<file path="src/rtl/pl_memwb_hs_pkg.sv">
// Shared definitions for the MEM/WB handshake stage.
//   - ex_ctrl bit positions
//   - branch-flag bit positions (EX-side 5-bit and MEM/WB-side 4-bit buses)
//   - stage state encoding
//   - counter width helper
package pl_memwb_hs_pkg;

    localparam int CTRL_W         = 10;
    localparam int CTRL_STORE     = 0;
    localparam int CTRL_REG_WR    = 1;
    localparam int CTRL_SAVE_COUT = 2;
    localparam int CTRL_INV_EX    = 3;
    localparam int CTRL_LOAD      = 4;
    localparam int CTRL_INV_FETCH = 5;
    localparam int CTRL_INV_DEC   = 6;
    localparam int CTRL_DEST_RNS  = 7;
    localparam int CTRL_OUTP      = 8;
    localparam int CTRL_INP       = 9;

    localparam int BR_CMP_LSB  = 0;
    localparam int BR_CMP_MSB  = 2;
    localparam int BR_CARRY    = 3;
    localparam int BR_CMP_TRUE = 4;

    typedef enum logic [1:0] {
        IDLE     = 2'd0,
        MEM_WAIT = 2'd1,
        IO_WAIT  = 2'd2
    } state_t;

    // Bits needed to hold values 0..maxval (at least one bit).
    function automatic int ctr_width(input int maxval);
        return (maxval < 2) ? 1 : $clog2(maxval + 1);
    endfunction

endpackage

</file>
<file path="src/rtl/pl_memwb_wait_ctr.sv">
// Loadable down-counter with zero flag.
//   clk, reset : clock, async active-high reset (count -> 0)
//   load       : load load_val (has priority over dec)
//   load_val   : value to load
//   dec        : decrement, saturating at 0
//   zero       : count == 0
module pl_memwb_wait_ctr #(
    parameter int W = 3
) (
    input  logic         clk,
    input  logic         reset,
    input  logic         load,
    input  logic [W-1:0] load_val,
    input  logic         dec,
    output logic         zero
);

    logic [W-1:0] count;

    always_ff @(posedge clk or posedge reset) begin
        if (reset) begin
            count <= '0;
        end else if (load) begin
            count <= load_val;
        end else if (dec && count != '0) begin
            count <= count - 1'b1;
        end
    end

    assign zero = (count == '0);

endmodule

</file>
<file path="src/rtl/pl_memwb_hs.sv">
// MEM/WB pipeline stage with valid/ready handshake towards EX.
// ALU ops complete in one cycle; loads wait DMEM_LAT cycles in MEM_WAIT;
// IO reads wait for io_read_ack in IO_WAIT, aborting after IO_TIMEOUT cycles.
// The ack window is cycle T (accept) plus IO_TIMEOUT wait cycles; an abort
// shows io_timeout together with wb_valid (reg_wr_en=0, wr_data=0) the cycle after.
// Ports:
//   clk, reset                       clock, async active-high reset
//   ex_valid/ex_ready                handshake from EX (ready == IDLE)
//   ex_ctrl, ex_dest, operation_result, branch_conds_ex   EX register contents
//   dmem_dout, dmem_rd_en, mem_wr_en data-memory interface
//   io_read_*, io_write_*, io_timeout  IO port interface
//   wb_valid, reg_wr_en, wb_dest, wr_data, branch_conds_memwb  registered write-back
//   invalidate_instr                 combinational flush request
// Optional: define PL_MEMWB_FWD_EN to add fwd_valid/fwd_dest/fwd_data bypass outputs.
module pl_memwb_hs
    import pl_memwb_hs_pkg::*;
#(
    parameter int NUM_DOMAINS  = 1,
    parameter int DATA_WID     = 8,
    parameter int REG_ADDR_WID = 3,
    parameter int DMEM_LAT     = 1,
    parameter int IO_TIMEOUT   = 16
) (
    input  logic                            clk,
    input  logic                            reset,
    input  logic                            ex_valid,
    output logic                            ex_ready,
    input  logic [CTRL_W-1:0]               ex_ctrl,
    input  logic [REG_ADDR_WID-1:0]         ex_dest,
    input  logic [NUM_DOMAINS*DATA_WID-1:0] operation_result,
    input  logic [4:0]                      branch_conds_ex,
    input  logic [DATA_WID-1:0]             dmem_dout,
    input  logic [DATA_WID-1:0]             io_read_data,
    input  logic                            io_read_ack,
    output logic                            mem_wr_en,
    output logic                            dmem_rd_en,
    output logic                            invalidate_instr,
    output logic                            io_read_strobe,
    output logic                            io_write_strobe,
    output logic [DATA_WID-1:0]             io_write_data,
    output logic                            io_timeout,
    output logic                            wb_valid,
    output logic                            reg_wr_en,
    output logic [REG_ADDR_WID-1:0]         wb_dest,
    output logic [NUM_DOMAINS*DATA_WID-1:0] wr_data,
    output logic [3:0]                      branch_conds_memwb
`ifdef PL_MEMWB_FWD_EN
    ,
    output logic                            fwd_valid,
    output logic [REG_ADDR_WID-1:0]         fwd_dest,
    output logic [NUM_DOMAINS*DATA_WID-1:0] fwd_data
`endif
);

    localparam int RES_W = NUM_DOMAINS * DATA_WID;
    localparam int MEM_W = ctr_width(DMEM_LAT);
    localparam int IO_W  = ctr_width(IO_TIMEOUT);
    localparam logic [MEM_W-1:0] MEM_LOAD = MEM_W'((DMEM_LAT > 0) ? DMEM_LAT - 1 : 0);
    localparam logic [IO_W-1:0]  IO_LOAD  = IO_W'(IO_TIMEOUT - 1);

    state_t                  state;
    logic                    take;
    logic                    is_inp;
    logic                    is_load;
    logic                    mem_zero;
    logic                    io_zero;
    logic                    pend_reg_wr;
    logic [REG_ADDR_WID-1:0] pend_dest;
    logic                    unused_dest_rns;

    assign unused_dest_rns  = ex_ctrl[CTRL_DEST_RNS];

    assign ex_ready         = (state == IDLE);
    assign invalidate_instr = (ex_ctrl[CTRL_INV_EX] | ex_ctrl[CTRL_INV_FETCH] |
                               ex_ctrl[CTRL_INV_DEC]) & ex_valid;
    assign take             = ex_valid & ex_ready & ~invalidate_instr;
    assign is_inp           = take & ex_ctrl[CTRL_INP];
    // inp outranks load: no memory read is issued for an instruction with both
    assign is_load          = take & ex_ctrl[CTRL_LOAD] & ~ex_ctrl[CTRL_INP];

    assign mem_wr_en        = take & ex_ctrl[CTRL_STORE];
    assign dmem_rd_en       = is_load;
    assign io_read_strobe   = is_inp | (state == IO_WAIT);

    pl_memwb_wait_ctr #(.W(MEM_W)) u_mem_ctr (
        .clk      (clk),
        .reset    (reset),
        .load     (is_load),
        .load_val (MEM_LOAD),
        .dec      (state == MEM_WAIT),
        .zero     (mem_zero)
    );

    pl_memwb_wait_ctr #(.W(IO_W)) u_io_ctr (
        .clk      (clk),
        .reset    (reset),
        .load     (is_inp & ~io_read_ack),
        .load_val (IO_LOAD),
        .dec      (state == IO_WAIT),
        .zero     (io_zero)
    );

    always_ff @(posedge clk or posedge reset) begin
        if (reset) begin
            state              <= IDLE;
            wb_valid           <= 1'b0;
            reg_wr_en          <= 1'b0;
            wb_dest            <= '0;
            wr_data            <= '0;
            branch_conds_memwb <= '0;
            io_write_strobe    <= 1'b0;
            io_write_data      <= '0;
            io_timeout         <= 1'b0;
            pend_reg_wr        <= 1'b0;
            pend_dest          <= '0;
        end else begin
            // pulse-type outputs fall back to 0 unless something completes
            wb_valid           <= 1'b0;
            reg_wr_en          <= 1'b0;
            io_write_strobe    <= 1'b0;
            io_timeout         <= 1'b0;
            branch_conds_memwb <= '0;

            if (take) begin
                branch_conds_memwb[BR_CARRY] <= ex_ctrl[CTRL_SAVE_COUT] & branch_conds_ex[BR_CARRY];
                branch_conds_memwb[BR_CMP_MSB:BR_CMP_LSB] <= branch_conds_ex[BR_CMP_TRUE] ?
                    branch_conds_ex[BR_CMP_MSB:BR_CMP_LSB] : 3'b000;
                pend_reg_wr <= ex_ctrl[CTRL_REG_WR];
                pend_dest   <= ex_dest;
                if (ex_ctrl[CTRL_OUTP]) begin
                    io_write_strobe <= 1'b1;
                    io_write_data   <= operation_result[DATA_WID-1:0];
                end
            end

            case (state)
                IDLE: begin
                    if (take) begin
                        if (ex_ctrl[CTRL_INP] && !io_read_ack) begin
                            state <= IO_WAIT;
                        end else if (is_load && DMEM_LAT > 0) begin
                            state <= MEM_WAIT;
                        end else begin
                            wb_valid  <= 1'b1;
                            reg_wr_en <= ex_ctrl[CTRL_REG_WR];
                            wb_dest   <= ex_dest;
                            if (ex_ctrl[CTRL_INP])
                                wr_data <= RES_W'(io_read_data);
                            else if (ex_ctrl[CTRL_LOAD])
                                wr_data <= RES_W'(dmem_dout);
                            else
                                wr_data <= operation_result;
                        end
                    end
                end
                MEM_WAIT: begin
                    if (mem_zero) begin
                        state     <= IDLE;
                        wb_valid  <= 1'b1;
                        reg_wr_en <= pend_reg_wr;
                        wb_dest   <= pend_dest;
                        wr_data   <= RES_W'(dmem_dout);
                    end
                end
                IO_WAIT: begin
                    // an ack on the last allowed cycle still wins over the abort
                    if (io_read_ack) begin
                        state     <= IDLE;
                        wb_valid  <= 1'b1;
                        reg_wr_en <= pend_reg_wr;
                        wb_dest   <= pend_dest;
                        wr_data   <= RES_W'(io_read_data);
                    end else if (io_zero) begin
                        state      <= IDLE;
                        wb_valid   <= 1'b1;
                        wb_dest    <= pend_dest;
                        wr_data    <= '0;
                        io_timeout <= 1'b1;
                    end
                end
                default: state <= IDLE;
            endcase
        end
    end

`ifdef PL_MEMWB_FWD_EN
    assign fwd_valid = wb_valid & reg_wr_en;
    assign fwd_dest  = wb_dest;
    assign fwd_data  = wr_data;
`endif

endmodule

</file>
<file path="config.mk">
export PLATFORM = ihp-sg13g2
export DESIGN_NAME = pl_memwb_hs
export DESIGN_NICKNAME = d
export VERILOG_FILES = /design/src/rtl/pl_memwb_hs_pkg.sv /design/src/rtl/pl_memwb_wait_ctr.sv /design/src/rtl/pl_memwb_hs.sv
export SDC_FILE = /design/constraint.sdc
export NUM_CORES = 1
export LEC_CHECK = 0
export ABC_AREA = 1
export BUFFER_PORTS_ARGS = -buffer_cell sg13g2_buf_2
export CAP_MARGIN = 10
export CORE_MARGIN = 24
export CORE_UTILIZATION = 50
export DETAILED_ROUTE_END_ITERATION = 8
export PLACE_DENSITY_LB_ADDON = 0.12
export SYNTH_ARGS = -nofsm -noshare
export SYNTH_HDL_FRONTEND = slang
export SYNTH_SLANG_ARGS = --single-unit
</file>
<file path="constraint.sdc">
create_clock -name clk -period 2.1 [get_ports clk]
set_clock_uncertainty 0.2 [all_clocks]
set_input_delay 0.63 -clock clk [delete_from_list [all_inputs] [get_ports clk]]
set_output_delay 0.63 -clock clk [all_outputs]
set_load 0.05 [all_outputs]
</file>
Word level (Yosys, flattened, before mapping):

Cells that the tools add are included.

* equal/unequal tests: 8
* reduce and logical (&&, ||, !) cells: 13
* multiplexer cells: 46
* bitwise gates (word level): 15
* add/subtract/negate cells: 2

Operators with widths (count)
* $mux W8: 8
* $pmux W8 S3: 1
* $mux W3: 7
* $mux W1: 17
* $mux W2: 6
* $mux W5: 2
* $and A1 B1 Y1: 9
* $pmux W3 S3: 1
* $ne A2 B2 Y1 const B: 3
* $pmux W1 S3: 2
* $pmux W2 S3: 1
* $reduce_and A6 Y1: 1
* $logic_not A5 Y1: 1
* $reduce_bool A5 Y1: 1
* $sub A5 B1 Y5 const B: 1
* $mux W4: 1
* $reduce_and A4 Y1: 1
* $reduce_bool A2 Y1: 2
* $logic_and A1 B1 Y1: 3
* $ne A3 B1 Y1 const B: 1
* $ne A3 B3 Y1 const B: 1
* $not A1 Y1: 3
* $or A1 B1 Y1: 3
* $reduce_bool A3 Y1: 1
* 7 further kinds: 7

* flip-flop bits (word level): 39
* output and inout port bits: 32

Depth between registers and ports, before layout:

Gate-level depths: netlist of run 1.

* word-level depth: 11
* depth in mapped cells: 10
* gate-level depth less buffers: 9

Modules after synthesis:

A second synthesis of run 1 with hierarchy kept.

* cell total of the unflattened synthesis: 242
* area total of the unflattened synthesis: 3706.8 µm²

Modules (own cells, without submodules)
* pl_memwb_hs: times used 1, area each 3015.5 µm², sequential area each 1616.6 µm², cells each 186
* pl_memwb_wait_ctr (u_io_ctr): times used 1, area each 593.3 µm², sequential area each 244.9 µm², cells each 48
* pl_memwb_wait_ctr (u_mem_ctr): times used 1, area each 98.0 µm², sequential area each 49.0 µm², cells each 8

Least setup slack after synthesis of run 1:

Ideal clock, no wire load.

* path type: input-to-output
* from: input ex_ctrl[3]
* to: output io_read_strobe
* stages on the path: 5
* arrival time: 1413 ps
* buffers on the path: 0
* slack: -143 ps
* path through: nor2_2 nand3_1 nor2_2 inv_1 o21ai_1

* word-level cells in the longest chain between the ends: 7

RTL lines
* start, declared: RTL line pl_memwb_hs.sv:28 `input logic [CTRL_W-1:0] ex_ctrl,`
* $or A1 B1 Y1 (2 in a row): RTL line pl_memwb_hs.sv:74 `assign invalidate_instr = (ex_ctrl[CTRL_INV_EX] | ex_ctrl[CTRL_INV_FETCH] |`
* $and A1 B1 Y1: RTL line pl_memwb_hs.sv:75 `ex_ctrl[CTRL_INV_DEC]) & ex_valid;`
* $not A1 Y1: RTL line pl_memwb_hs.sv:76 `assign take = ex_valid & ex_ready & ~invalidate_instr;`
* $and A1 B1 Y1: RTL line pl_memwb_hs.sv:76
* $and A1 B1 Y1: RTL line pl_memwb_hs.sv:77 `assign is_inp = take & ex_ctrl[CTRL_INP];`
* $or A1 B1 Y1: RTL line pl_memwb_hs.sv:83 `assign io_read_strobe = is_inp | (state == IO_WAIT);`
* end, declared: RTL line pl_memwb_hs.sv:38 `output logic io_read_strobe,`

Every way passes these cells.

Final worst setup path of run 1:

Same ends and word-level chain as after synthesis.

==> results of run 1 <==
worst min-delay path: stages, from the launching register on:
cell      delay, ns
dfrbpq_1       0.18
nand2_1        0.04
nand2_1        0.04
through the flow:
| step | util [%] | setup WS, ns | TNS, ns | std cells | hold WS, ns |
|---|---|---|---|---|---|
| global placement | 64.0 | 0.0348 | 0 | 308 | 0.0733 |
| global route | 66.3 | -0.0411 | -0.0730 | 318 | 0.105 |
| floorplan | - | -0.143 | -0.208 | 221 | 0.0642 |
| detailed placement | 64.0 | 0.0330 | 0 | 308 | 0.0774 |
| finish | 66.3 | 0.0346 | 0 | 318 | 0.0846 |
| CTS | 66.1 | 0.0297 | 0 | 318 | 0.0892 |
registers in the layout, summed over array words and instances, names as in the netlist:
name,count
io_write_data,8
u_mem_ctr.count,1
u_io_ctr.count,5
state,2
pend_reg_wr,1
wr_data,8
io_timeout,1
wb_valid,1
reg_wr_en,1
pend_dest,3
branch_conds_memwb,4
wb_dest,3
io_write_strobe,1
final timing paths:
path / slack (ns) / cells past startpoint / to
min in group asynchronous: 0.59 / 2 / wr_data[2]$_DFFE_PP0P_
max in group asynchronous: 0.81 / 4 / state[0]$_DFFE_PP0P_
max: 0.03 / 7 / io_read_strobe
max reg2reg: 0.63 / 7 / io_write_data[1]$_DFFE_PP0P_
min reg2reg: 0.08 / 2 / wr_data[3]$_DFFE_PP0P_
min: 0.08 / 2 / wr_data[3]$_DFFE_PP0P_
timing repair:
item,4_1_cts,5_1_grt
gates resized for setup,0,2
hold buffers,0,0
endpoints found under the setup margin,0,3
endpoints found under the hold margin,0,0
logic make-up after synthesis:
logic type             Yosys count  synth area share [%]
AO/OA/AOI/OAI                   17                  4.50
AND/OR/NAND/NOR                130                  30.5
XOR/XNOR                         1                 0.418
flip-flops                      39                  55.1
multiplexers                     7                  3.66
buffers and inverters           27                  5.81
metal layers:
| layer | global-route usage, % | part of all wire [%] | up-vias | wire length [µm] |
|---|---|---|---|---|
| Metal1 | - | - | 925 | - |
| Metal2 | 14.5 | 53 | 712 | 3990 |
| Metal3 | 10.2 | 47 | 8 | 3530 |
| Metal4 | 0 | 0.45 | 0 | 34 |
| Metal5 | 0 | 0 | - | 0 |
layout by cell type (no fill, tap or decap):
cell type,netlist,layout
and2_1,1,1
mux2_1,7,7
a21oi_1,5,5
nand2_2,3,3
nor2b_1,2,2
inv_2,1,1
nor2b_2,1,1
nor2_2,3,3
nand2_1,80,80
buf_4,1,11
inv_4,1,1
a22oi_1,1,1
nand2b_1,3,3
o21ai_1,11,11
nand3_1,16,16
inv_1,21,22
xnor2_1,1,1
buf_8,2,1
nor3_1,2,2
dfrbpq_1,39,39
buf_1,1,11
and3_1,5,5
nor3_2,2,2
nor2_1,12,12
buf_2,0,77
layout make-up:
type,count,area share (%)
multi-input cells,155,31.1
repair buffers,91,19.0
inverters,23,3.03
clock inverters,1,0.125
clock buffers,9,2.99
flip-flops and latches,39,43.7
power groups by stage:
stage,clock [W],combinational [W],sequential (W)
after floorplan,0,0.000138,0.00150
after global placement,0,0.000525,0.00129
after detailed placement,0,0.000530,0.00129
after CTS,0.000324,0.000532,0.00128
after global routing,0.000351,0.000564,0.00129
final,0.000315,0.000524,0.00128
==> qor.yml, run 1 <==
status: "completed"
grt_setup_unrepaired: "true"
netlist_area_um2: 3470
cts_setup_buffers: 0
core_um2: 6590
cts_buffers: 9
layout.nets: 365
max_freq_mhz: 484
worstHoldStart: "wr_data[3]$_DFFE_PP0P_"
r2r_start: "state[1]$_DFFE_PP0P_"
drv_slew: 0
grt_usage_pct: 6.05
critPathTopFamily: "buffers and inverters"
end_kind: "primary output"
syn-mean-instance-area_um2: 15.7
power_frac_clock_pct: 14.9
cts_buffer_depth: 2
yosys.area.top_type: "dfrbpq_1"
die-width_um: 131
start_util_pct: 52.6
synthMostInstantiatedCell: "nand2_1"
grt_max_degree: 9
antenna_found_initial: 0
drv_fanout: 0
drcViolationCount: 0
ios: 78
cellPowerDensity_nw_per_um2: 485
cp_max_fo: 3
timing.hold.worst.class: "reg -> reg"
required_ns: 1.27
post_dp_cell_area_um2: 4220
setup_viol: 0
ant_nets: 0
routed-via-count: 1645
grt_pass1_vias: 1778
place.gp.congestion: 0.559
grt_pass1_wl_um: 11500
cap_violations: 0
synthTopCellsByArea: "dfrbpq_1 (55%), nand2_1 (17%), nand3_1 (4.2%)"
firstDrtPassIters: 4
max_slew_margin_pct: 85.7
synth_fp_nets: 267
seqCellArea_um2: 1910
startpoint: "ex_ctrl[3]"
swShare_pct: 26.7
power.switching_w: 0.000566
synthTopCellsByCount: "nand2_1 (80), dfrbpq_1 (39), inv_1 (21), nand3_1 (16), nor2_1 (12)"
viasPerCell: 5.17
cts_tree: "done"
wl_um: 7560
wl_per_cell_um: 23.8
hpwl_um: 6350
h-tree-depth: 3
fin_crit_ns: 2.07
dieHeight_um: 131
multi_input_area_um2: 1360
fin_area_um2: 4370
yosysTopAreaCellShare_pct: 55.1
crit_chain: "buf_2, nor2_2, nand3_1, nor2_2, inv_1, o21ai_1, buf_2"
p_int_w: 0.00155
areaGrowthSynthToFinish_pct: 25.9
rows: 21
clk_transition_reported_paths_ns: 0.04
leakagePower_nw: 161
io_buffers: 76
crit_slowest_cell: "buf_2"
drive_gt1_share_pct: 31.4
clockRootBuffer: "buf_4"
pwr-share-comb_pct: 24.7
ys_types: 24
worstSetupPathType: "in -> out"
seq_area_frac_synth_pct: 55.1
hold_viol: 0
max_slew.worst_pin.slew_ns: 0.358
die_area_um2: 17200
n_antenna_cell: 0
peakVddDrop_v: 0.00878
total_power_w: 0.00212
clk_latency_ns: 0.22
cp.arrival_ns: 1.24
yosys_warnings: 1
syn_inst: 221
drtIter0Drc: 85
overflow: 0
taps: 0
seqPwrFrac_pct: 60.4
post-route-period-util_pct: 98.4
critical_path.max_stage_delay_ns: 0.16
synth_ff_type: "dfrbpq_1"
fill_cells: 355
cts_sinks: 39
worst-path-buf-inv: 3
ys_ff_latch: 39
start_kind: "input port"
No activity file was read; power rests on OpenSTA's default activity.
==> run 2: changes to the inputs <==
CORE_UTILIZATION = 45   (was 50)
clock period = 1.8 ns   (was 2.1 ns; I/O delays follow)
==> qor.yml, run 2 (synthesis gave the netlist of run 1 again) <==
swShare_pct: 26.8  # +0.095 points
firstDrtPassIters: 4  # unchanged
areaGrowthSynthToFinish_pct: 32.3
start_util_pct: 47.8  # -4.9 points
cellPowerDensity_nw_per_um2: 544  # +12%
dieHeight_um: 136  # +3.4%
drtIter0Drc: 85  # unchanged
viasPerCell: 5.13  # -0.75%
finalSetupTns_ns: -0.231  # -0.231 ns
wl_um: 7930  # +5.0%
grt_pass1_vias: 1785  # +0.39%
final_cell_mix: "nand2_1 (80), buf_2 (76), dfrbpq_1 (39)"
crit_slowest_cell: "buf_4"
drv_fanout: 0  # unchanged
setup_viol: 3  # +3
clk_latency_ns: 0.22  # about the same
clk_transition_reported_paths_ns: 0.04  # about the same
post-route-period-util_pct: 107
max_freq_mhz: 520
finalNonFillerCells: 335  # +5.3%
clockRootBuffer: "buf_4"
ios: 78  # unchanged
multi_input_area_um2: 1360  # +0.27%
n_antenna_cell: 0  # unchanged
io_buffers: 76  # unchanged
drcViolationCount: 0  # unchanged
core_um2: 7260  # +10%
max_slew_margin_pct: 88.7  # +2.9 points
leakagePower_nw: 194  # +21%
crit_chain: "buf_16, nor2_2, nand3_1, nor2_2, inv_2, o21ai_1, buf_4"
cap_violations: 0  # unchanged
rows: 22  # +4.8%
fill_cells: 399  # +12%
power.switching_w: 0.000669  # +18%
ant_nets: 0  # unchanged
seqPwrFrac_pct: 59.9  # -0.5 points
grt_setup_unrepaired: "true"
final_common_cell: "nand2_1"
cts_sinks: 39  # unchanged
fin_ws_ns: -0.123  # -0.157 ns
max_slew.worst_pin.slew_ns: 0.284  # -0.0738 ns
grt_usage_pct: 5.90  # -0.15 points
place.gp.congestion: 0.540  # -3.4%
cts_buffer_depth: 2  # unchanged
power_frac_clock_pct: 14.9  # about the same
end_kind: "primary output"
taps: 0  # unchanged
cts_buffers: 9  # unchanged
routed-via-count: 1720  # +4.6%
cts_hold_buf: 0  # unchanged
placed_cells: 318  # +3.2%
cp.arrival_ns: 1.18  # -0.06 ns
overflow: 0  # unchanged
top_regs: "io_write_data: 8 flops, wr_data: 8 flops, u_io_ctr.count: 5 flops"
antenna_found_initial: 0  # unchanged
cts_tree: "done"
die-width_um: 136  # +3.4%
p_int_w: 0.00183  # +18%
wl_per_cell_um: 23.7  # -0.34%
worstSetupPathType: "in -> out"
start_kind: "input port"
grt_pass1_wl_um: 11600  # +0.69%
fin_crit_ns: 1.92
post-route-util_pct: 63.2  # -3.1 points
critical_path.max_stage_delay_ns: 0.16  # about the same
drv_slew: 0  # unchanged
hold_viol: 0  # unchanged
seqCellArea_um2: 1910  # unchanged
grt_max_degree: 9  # unchanged
fin_area_um2: 4590  # +5.1%
die_area_um2: 18400  # +7.0%
status: "finished, violations left"
violations: "negative setup slack"
h-tree-depth: 3  # unchanged
hpwl_um: 6480  # +2.1%
timing.hold.worst.class: "reg -> reg"
drive_gt1_share_pct: 31.6  # +0.20 points
critical_path.most_common_cell: "nor2_2"
required_ns: 1.06  # -0.21 ns
cp_max_fo: 3  # unchanged
layout.nets: 382  # +4.7%
post_dp_cell_area_um2: 4320  # +2.4%
pwr-share-comb_pct: 25.2  # +0.5 points
peakVddDrop_v: 0.00568  # -35%
## run 2: what timing repair did
item	in CTS	in global routing
setup buffers	0	7
setup endpoints to repair	3	3
pin swaps	0	1
resized for setup	7	3
## run 2: stage by stage
stage	setup slack, ns	hold slack, ns	power (W)
floorplan	-0.255	0.0642	0.00191
global placement	-0.0796	0.0733	0.00213
detailed placement	-0.0959	0.0749	0.00214
CTS	-0.0839	0.0877	0.00252
global route	-0.217	0.0978	0.00261
finish	-0.123	0.0860	0.00249
## run 2: cell type report
cell class	instances	area share [%]
timing repair buffer	108	22.8
inverter	23	2.93
clock inverter	1	0.119
sequential	39	41.6
clock buffer	9	2.85
multi-input combinational	155	29.7
## run 2: worst paths after layout
path / cells past startpoint / slack [ns] / start / to
setup / recovery: 7 / -0.12 / ex_ctrl[3] / io_read_strobe
hold / removal: 2 / 0.09 / wr_data[7]$_DFFE_PP0P_ / wr_data[7]$_DFFE_PP0P_
setup reg to reg: 12 / 0.19 / state[1]$_DFFE_PP0P_ / io_write_data[7]$_DFFE_PP0P_
hold reg to reg: 2 / 0.09 / wr_data[7]$_DFFE_PP0P_ / wr_data[7]$_DFFE_PP0P_
max in group asynchronous: 4 / 0.60 / reset / pend_dest[1]$_DFFE_PP0P_
min in group asynchronous: 2 / 0.48 / reset / wr_data[7]$_DFFE_PP0P_
## run 2: metal layers
layer | global-route usage, % | wire length [µm] | vias to the layer above
Metal2 | 14.3 | 4250 | 737
Metal5 | 0 | 0 | -
Metal1 | - | - | 960
Metal4 | 0 | 65 | 0
Metal3 | 9.82 | 3610 | 23
## run 2: power by group through the flow
stage / clock network, W / registers, W / logic (W)
final: 0.000371 / 0.00149 / 0.000630
after global placement: 0 / 0.00150 / 0.000629
after global routing: 0.000419 / 0.00151 / 0.000679
after floorplan: 0 / 0.00175 / 0.000162
after detailed placement: 0 / 0.00151 / 0.000632
after CTS: 0.000383 / 0.00150 / 0.000638
## run 2: worst max-delay path: cells and delay by family
kind / cells / cell delay [ns]
simple gates: 3 / 0.27
compound gates: 1 / 0.10
buf+inv: 3 / 0.27
==> run 3: changes to the inputs <==
CORE_ASPECT_RATIO = 0.6   (was not set)
clock period = 1.6 ns   (was 1.8 ns; I/O delays follow)
==> qor.yml, run 3 (synthesis gave the netlist of run 1 again) <==
n_antenna_cell: 0  # unchanged
r2r_start: "state[0]$_DFFE_PP0P_"
cts_buffers: 9  # unchanged
die_area_um2: 18700  # +1.5%
placed_cells: 321  # +0.94%
ios: 78  # unchanged
hpwl_um: 6830  # +5.3%
wl_per_cell_um: 24.9  # +5.1%
routed-via-count: 1824  # +6.0%
timing.hold.worst.class: "reg -> reg"
die-width_um: 161  # +19%
grt_setup_unrepaired: "true"
fin_crit_ns: 1.85
setup_viol: 3  # unchanged
status: "finished, violations left"
whs_ns: 0.0869  # +0.000845 ns
start_kind: "input port"
drive_gt1_share_pct: 36.2  # +4.5 points
clk_transition_reported_paths_ns: 0.04  # about the same
ant_nets: 0  # unchanged
violations: "negative setup slack"
end_kind: "primary output"
drv_slew: 0  # unchanged
firstDrtPassIters: 5  # +1
wl_um: 8460  # +6.7%
peakVddDrop_v: 0.00768  # +35%
cellPowerDensity_nw_per_um2: 597  # +9.9%
start_util_pct: 47.7  # -0.095 points
cts_tree: "done"
worstSetupPathType: "in -> out"
top_regs: "io_write_data: 8 flops, wr_data: 8 flops, u_io_ctr.count: 5 flops"
final_cell_mix: "buf_2 (75), nand2_1 (68), dfrbpq_1 (38)"
overflow: 0  # unchanged
fill_cells: 382  # -4.3%
finalNonFillerCells: 340  # +1.5%
cp_max_fo: 2  # -1
cts_sinks: 39  # unchanged
hold_viol: 0  # unchanged
whs_path_depth: 2  # unchanged
r2r_setup_slack_ns: 0.19  # about the same
leakagePower_nw: 189  # -2.8%
grt_max_degree: 9  # unchanged
fin_area_um2: 4730  # +3.1%
required_ns: 0.92  # -0.14 ns
drtIter0Drc: 83  # -2.4%
io_buffers: 76  # unchanged
grt_usage_pct: 6.18  # +0.28 points
rows: 17  # -23%
clockRootBuffer: "buf_4"
place.gp.congestion: 0.539  # about the same
post-route-period-util_pct: 116
cts_buffer_depth: 2  # unchanged
layout.nets: 387  # +1.3%
drv_fanout: 0  # unchanged
viasPerCell: 5.36  # +4.5%
worstHoldStart: "wb_dest[1]$_DFFE_PP0P_"
grt_pass1_vias: 1969  # +10%
core_um2: 7280  # +0.20%
r2r_cells: 10  # -2
cts_hold_buf: 0  # unchanged
drcViolationCount: 0  # unchanged
cp.arrival_ns: 1.17  # about the same
taps: 0  # unchanged
cap_violations: 0  # unchanged
max_freq_mhz: 540
final_common_cell: "buf_2"
r2r-end: "wr_data[1]$_DFFE_PP0P_"
total_power_w: 0.00283  # +13%
fin_ws_ns: -0.253  # -0.130 ns
post_dp_cell_area_um2: 4390  # +1.5%
areaGrowthSynthToFinish_pct: 36.4
max_slew_margin_pct: 91.0  # +2.3 points
h-tree-depth: 3  # unchanged
max_slew.worst_pin.slew_ns: 0.227  # -0.0576 ns
dieHeight_um: 116  # -15%
grt_pass1_wl_um: 12700  # +9.9%
hold_end: "wb_dest[1]$_DFFE_PP0P_"
clk_latency_ns: 0.22  # about the same
antenna_found_initial: 0  # unchanged
[run 3: changes by cell type in the layout (fill, tap and decap cells not counted), moves of 3 or more]
| cell | change |
|---|---|
| nand2_1 | -12 |
| nand2_2 | +12 |
| buf_8 | +4 |
| buf_1 | +3 |
[run 3: worst max-delay path by stage]
| stage | cells after the start | endpoint | slack [ns] | startpoint |
|---|---|---|---|---|
| floorplan | 5 | io_read_strobe | -0.34 | ex_ctrl[3] |
| global placement | 7 | io_read_strobe | -0.16 | ex_ctrl[3] |
| detailed placement | 7 | io_read_strobe | -0.19 | ex_ctrl[3] |
| CTS | 7 | io_read_strobe | -0.17 | ex_ctrl[3] |
| global route | 7 | io_read_strobe | -0.32 | ex_ctrl[3] |
| finish | 7 | io_read_strobe | -0.25 | ex_ctrl[3] |
[run 3: per-layer routing]
metal | GRT usage [%] | wire length [µm]
Metal3 | 10.5 | 3880
Metal4 | 0.0238 | 280
Metal5 | 0 | 0
Metal2 | 14.6 | 4300
[run 3: metrics by stage]
stage / util, % / worst slack (ns) / setup TNS (ns)
after global routing: 65.0 / -0.325 / -0.972
after detailed placement: 60.3 / -0.192 / -1.74
after CTS: 64.6 / -0.169 / -0.532
after floorplan: - / -0.335 / -1.72
after global placement: 60.3 / -0.158 / -1.09
final: 65.0 / -0.253 / -0.680
[run 3: repair_timing]
item	in CTS	in global routing
setup buffers	9	7
setup endpoints to repair	3	32
pin swaps	1	4
gates resized for setup	15	12
[run 3: report_power, final]
group | internal (W) | switching (W) | total [W]
sequential | 0.00161 | 0.0000726 | 0.00168
combinational | 0.000245 | 0.000479 | 0.000724
clock | 0.000208 | 0.000210 | 0.000418
total | 0.00206 | 0.000762 | 0.00283
[run 3: critical path, cell delays in order]
cell and delay [ns]:
buf_16 0.06, nor2_2 0.06, nand3_1 0.15, nor2_2 0.12, inv_2 0.05, o21ai_1 0.10
buf_4 0.15
[run 3: final cells by class]
class | instances | area (µm²) | share of cell area (%)
sequential | 39 | 1910 | 40.4
clock buffer | 9 | 131 | 2.76
timing repair buffer | 113 | 1140 | 24.1
inverter | 23 | 136 | 2.88
multi-input combinational | 155 | 1410 | 29.8
clock inverter | 1 | 5.44 | 0.115
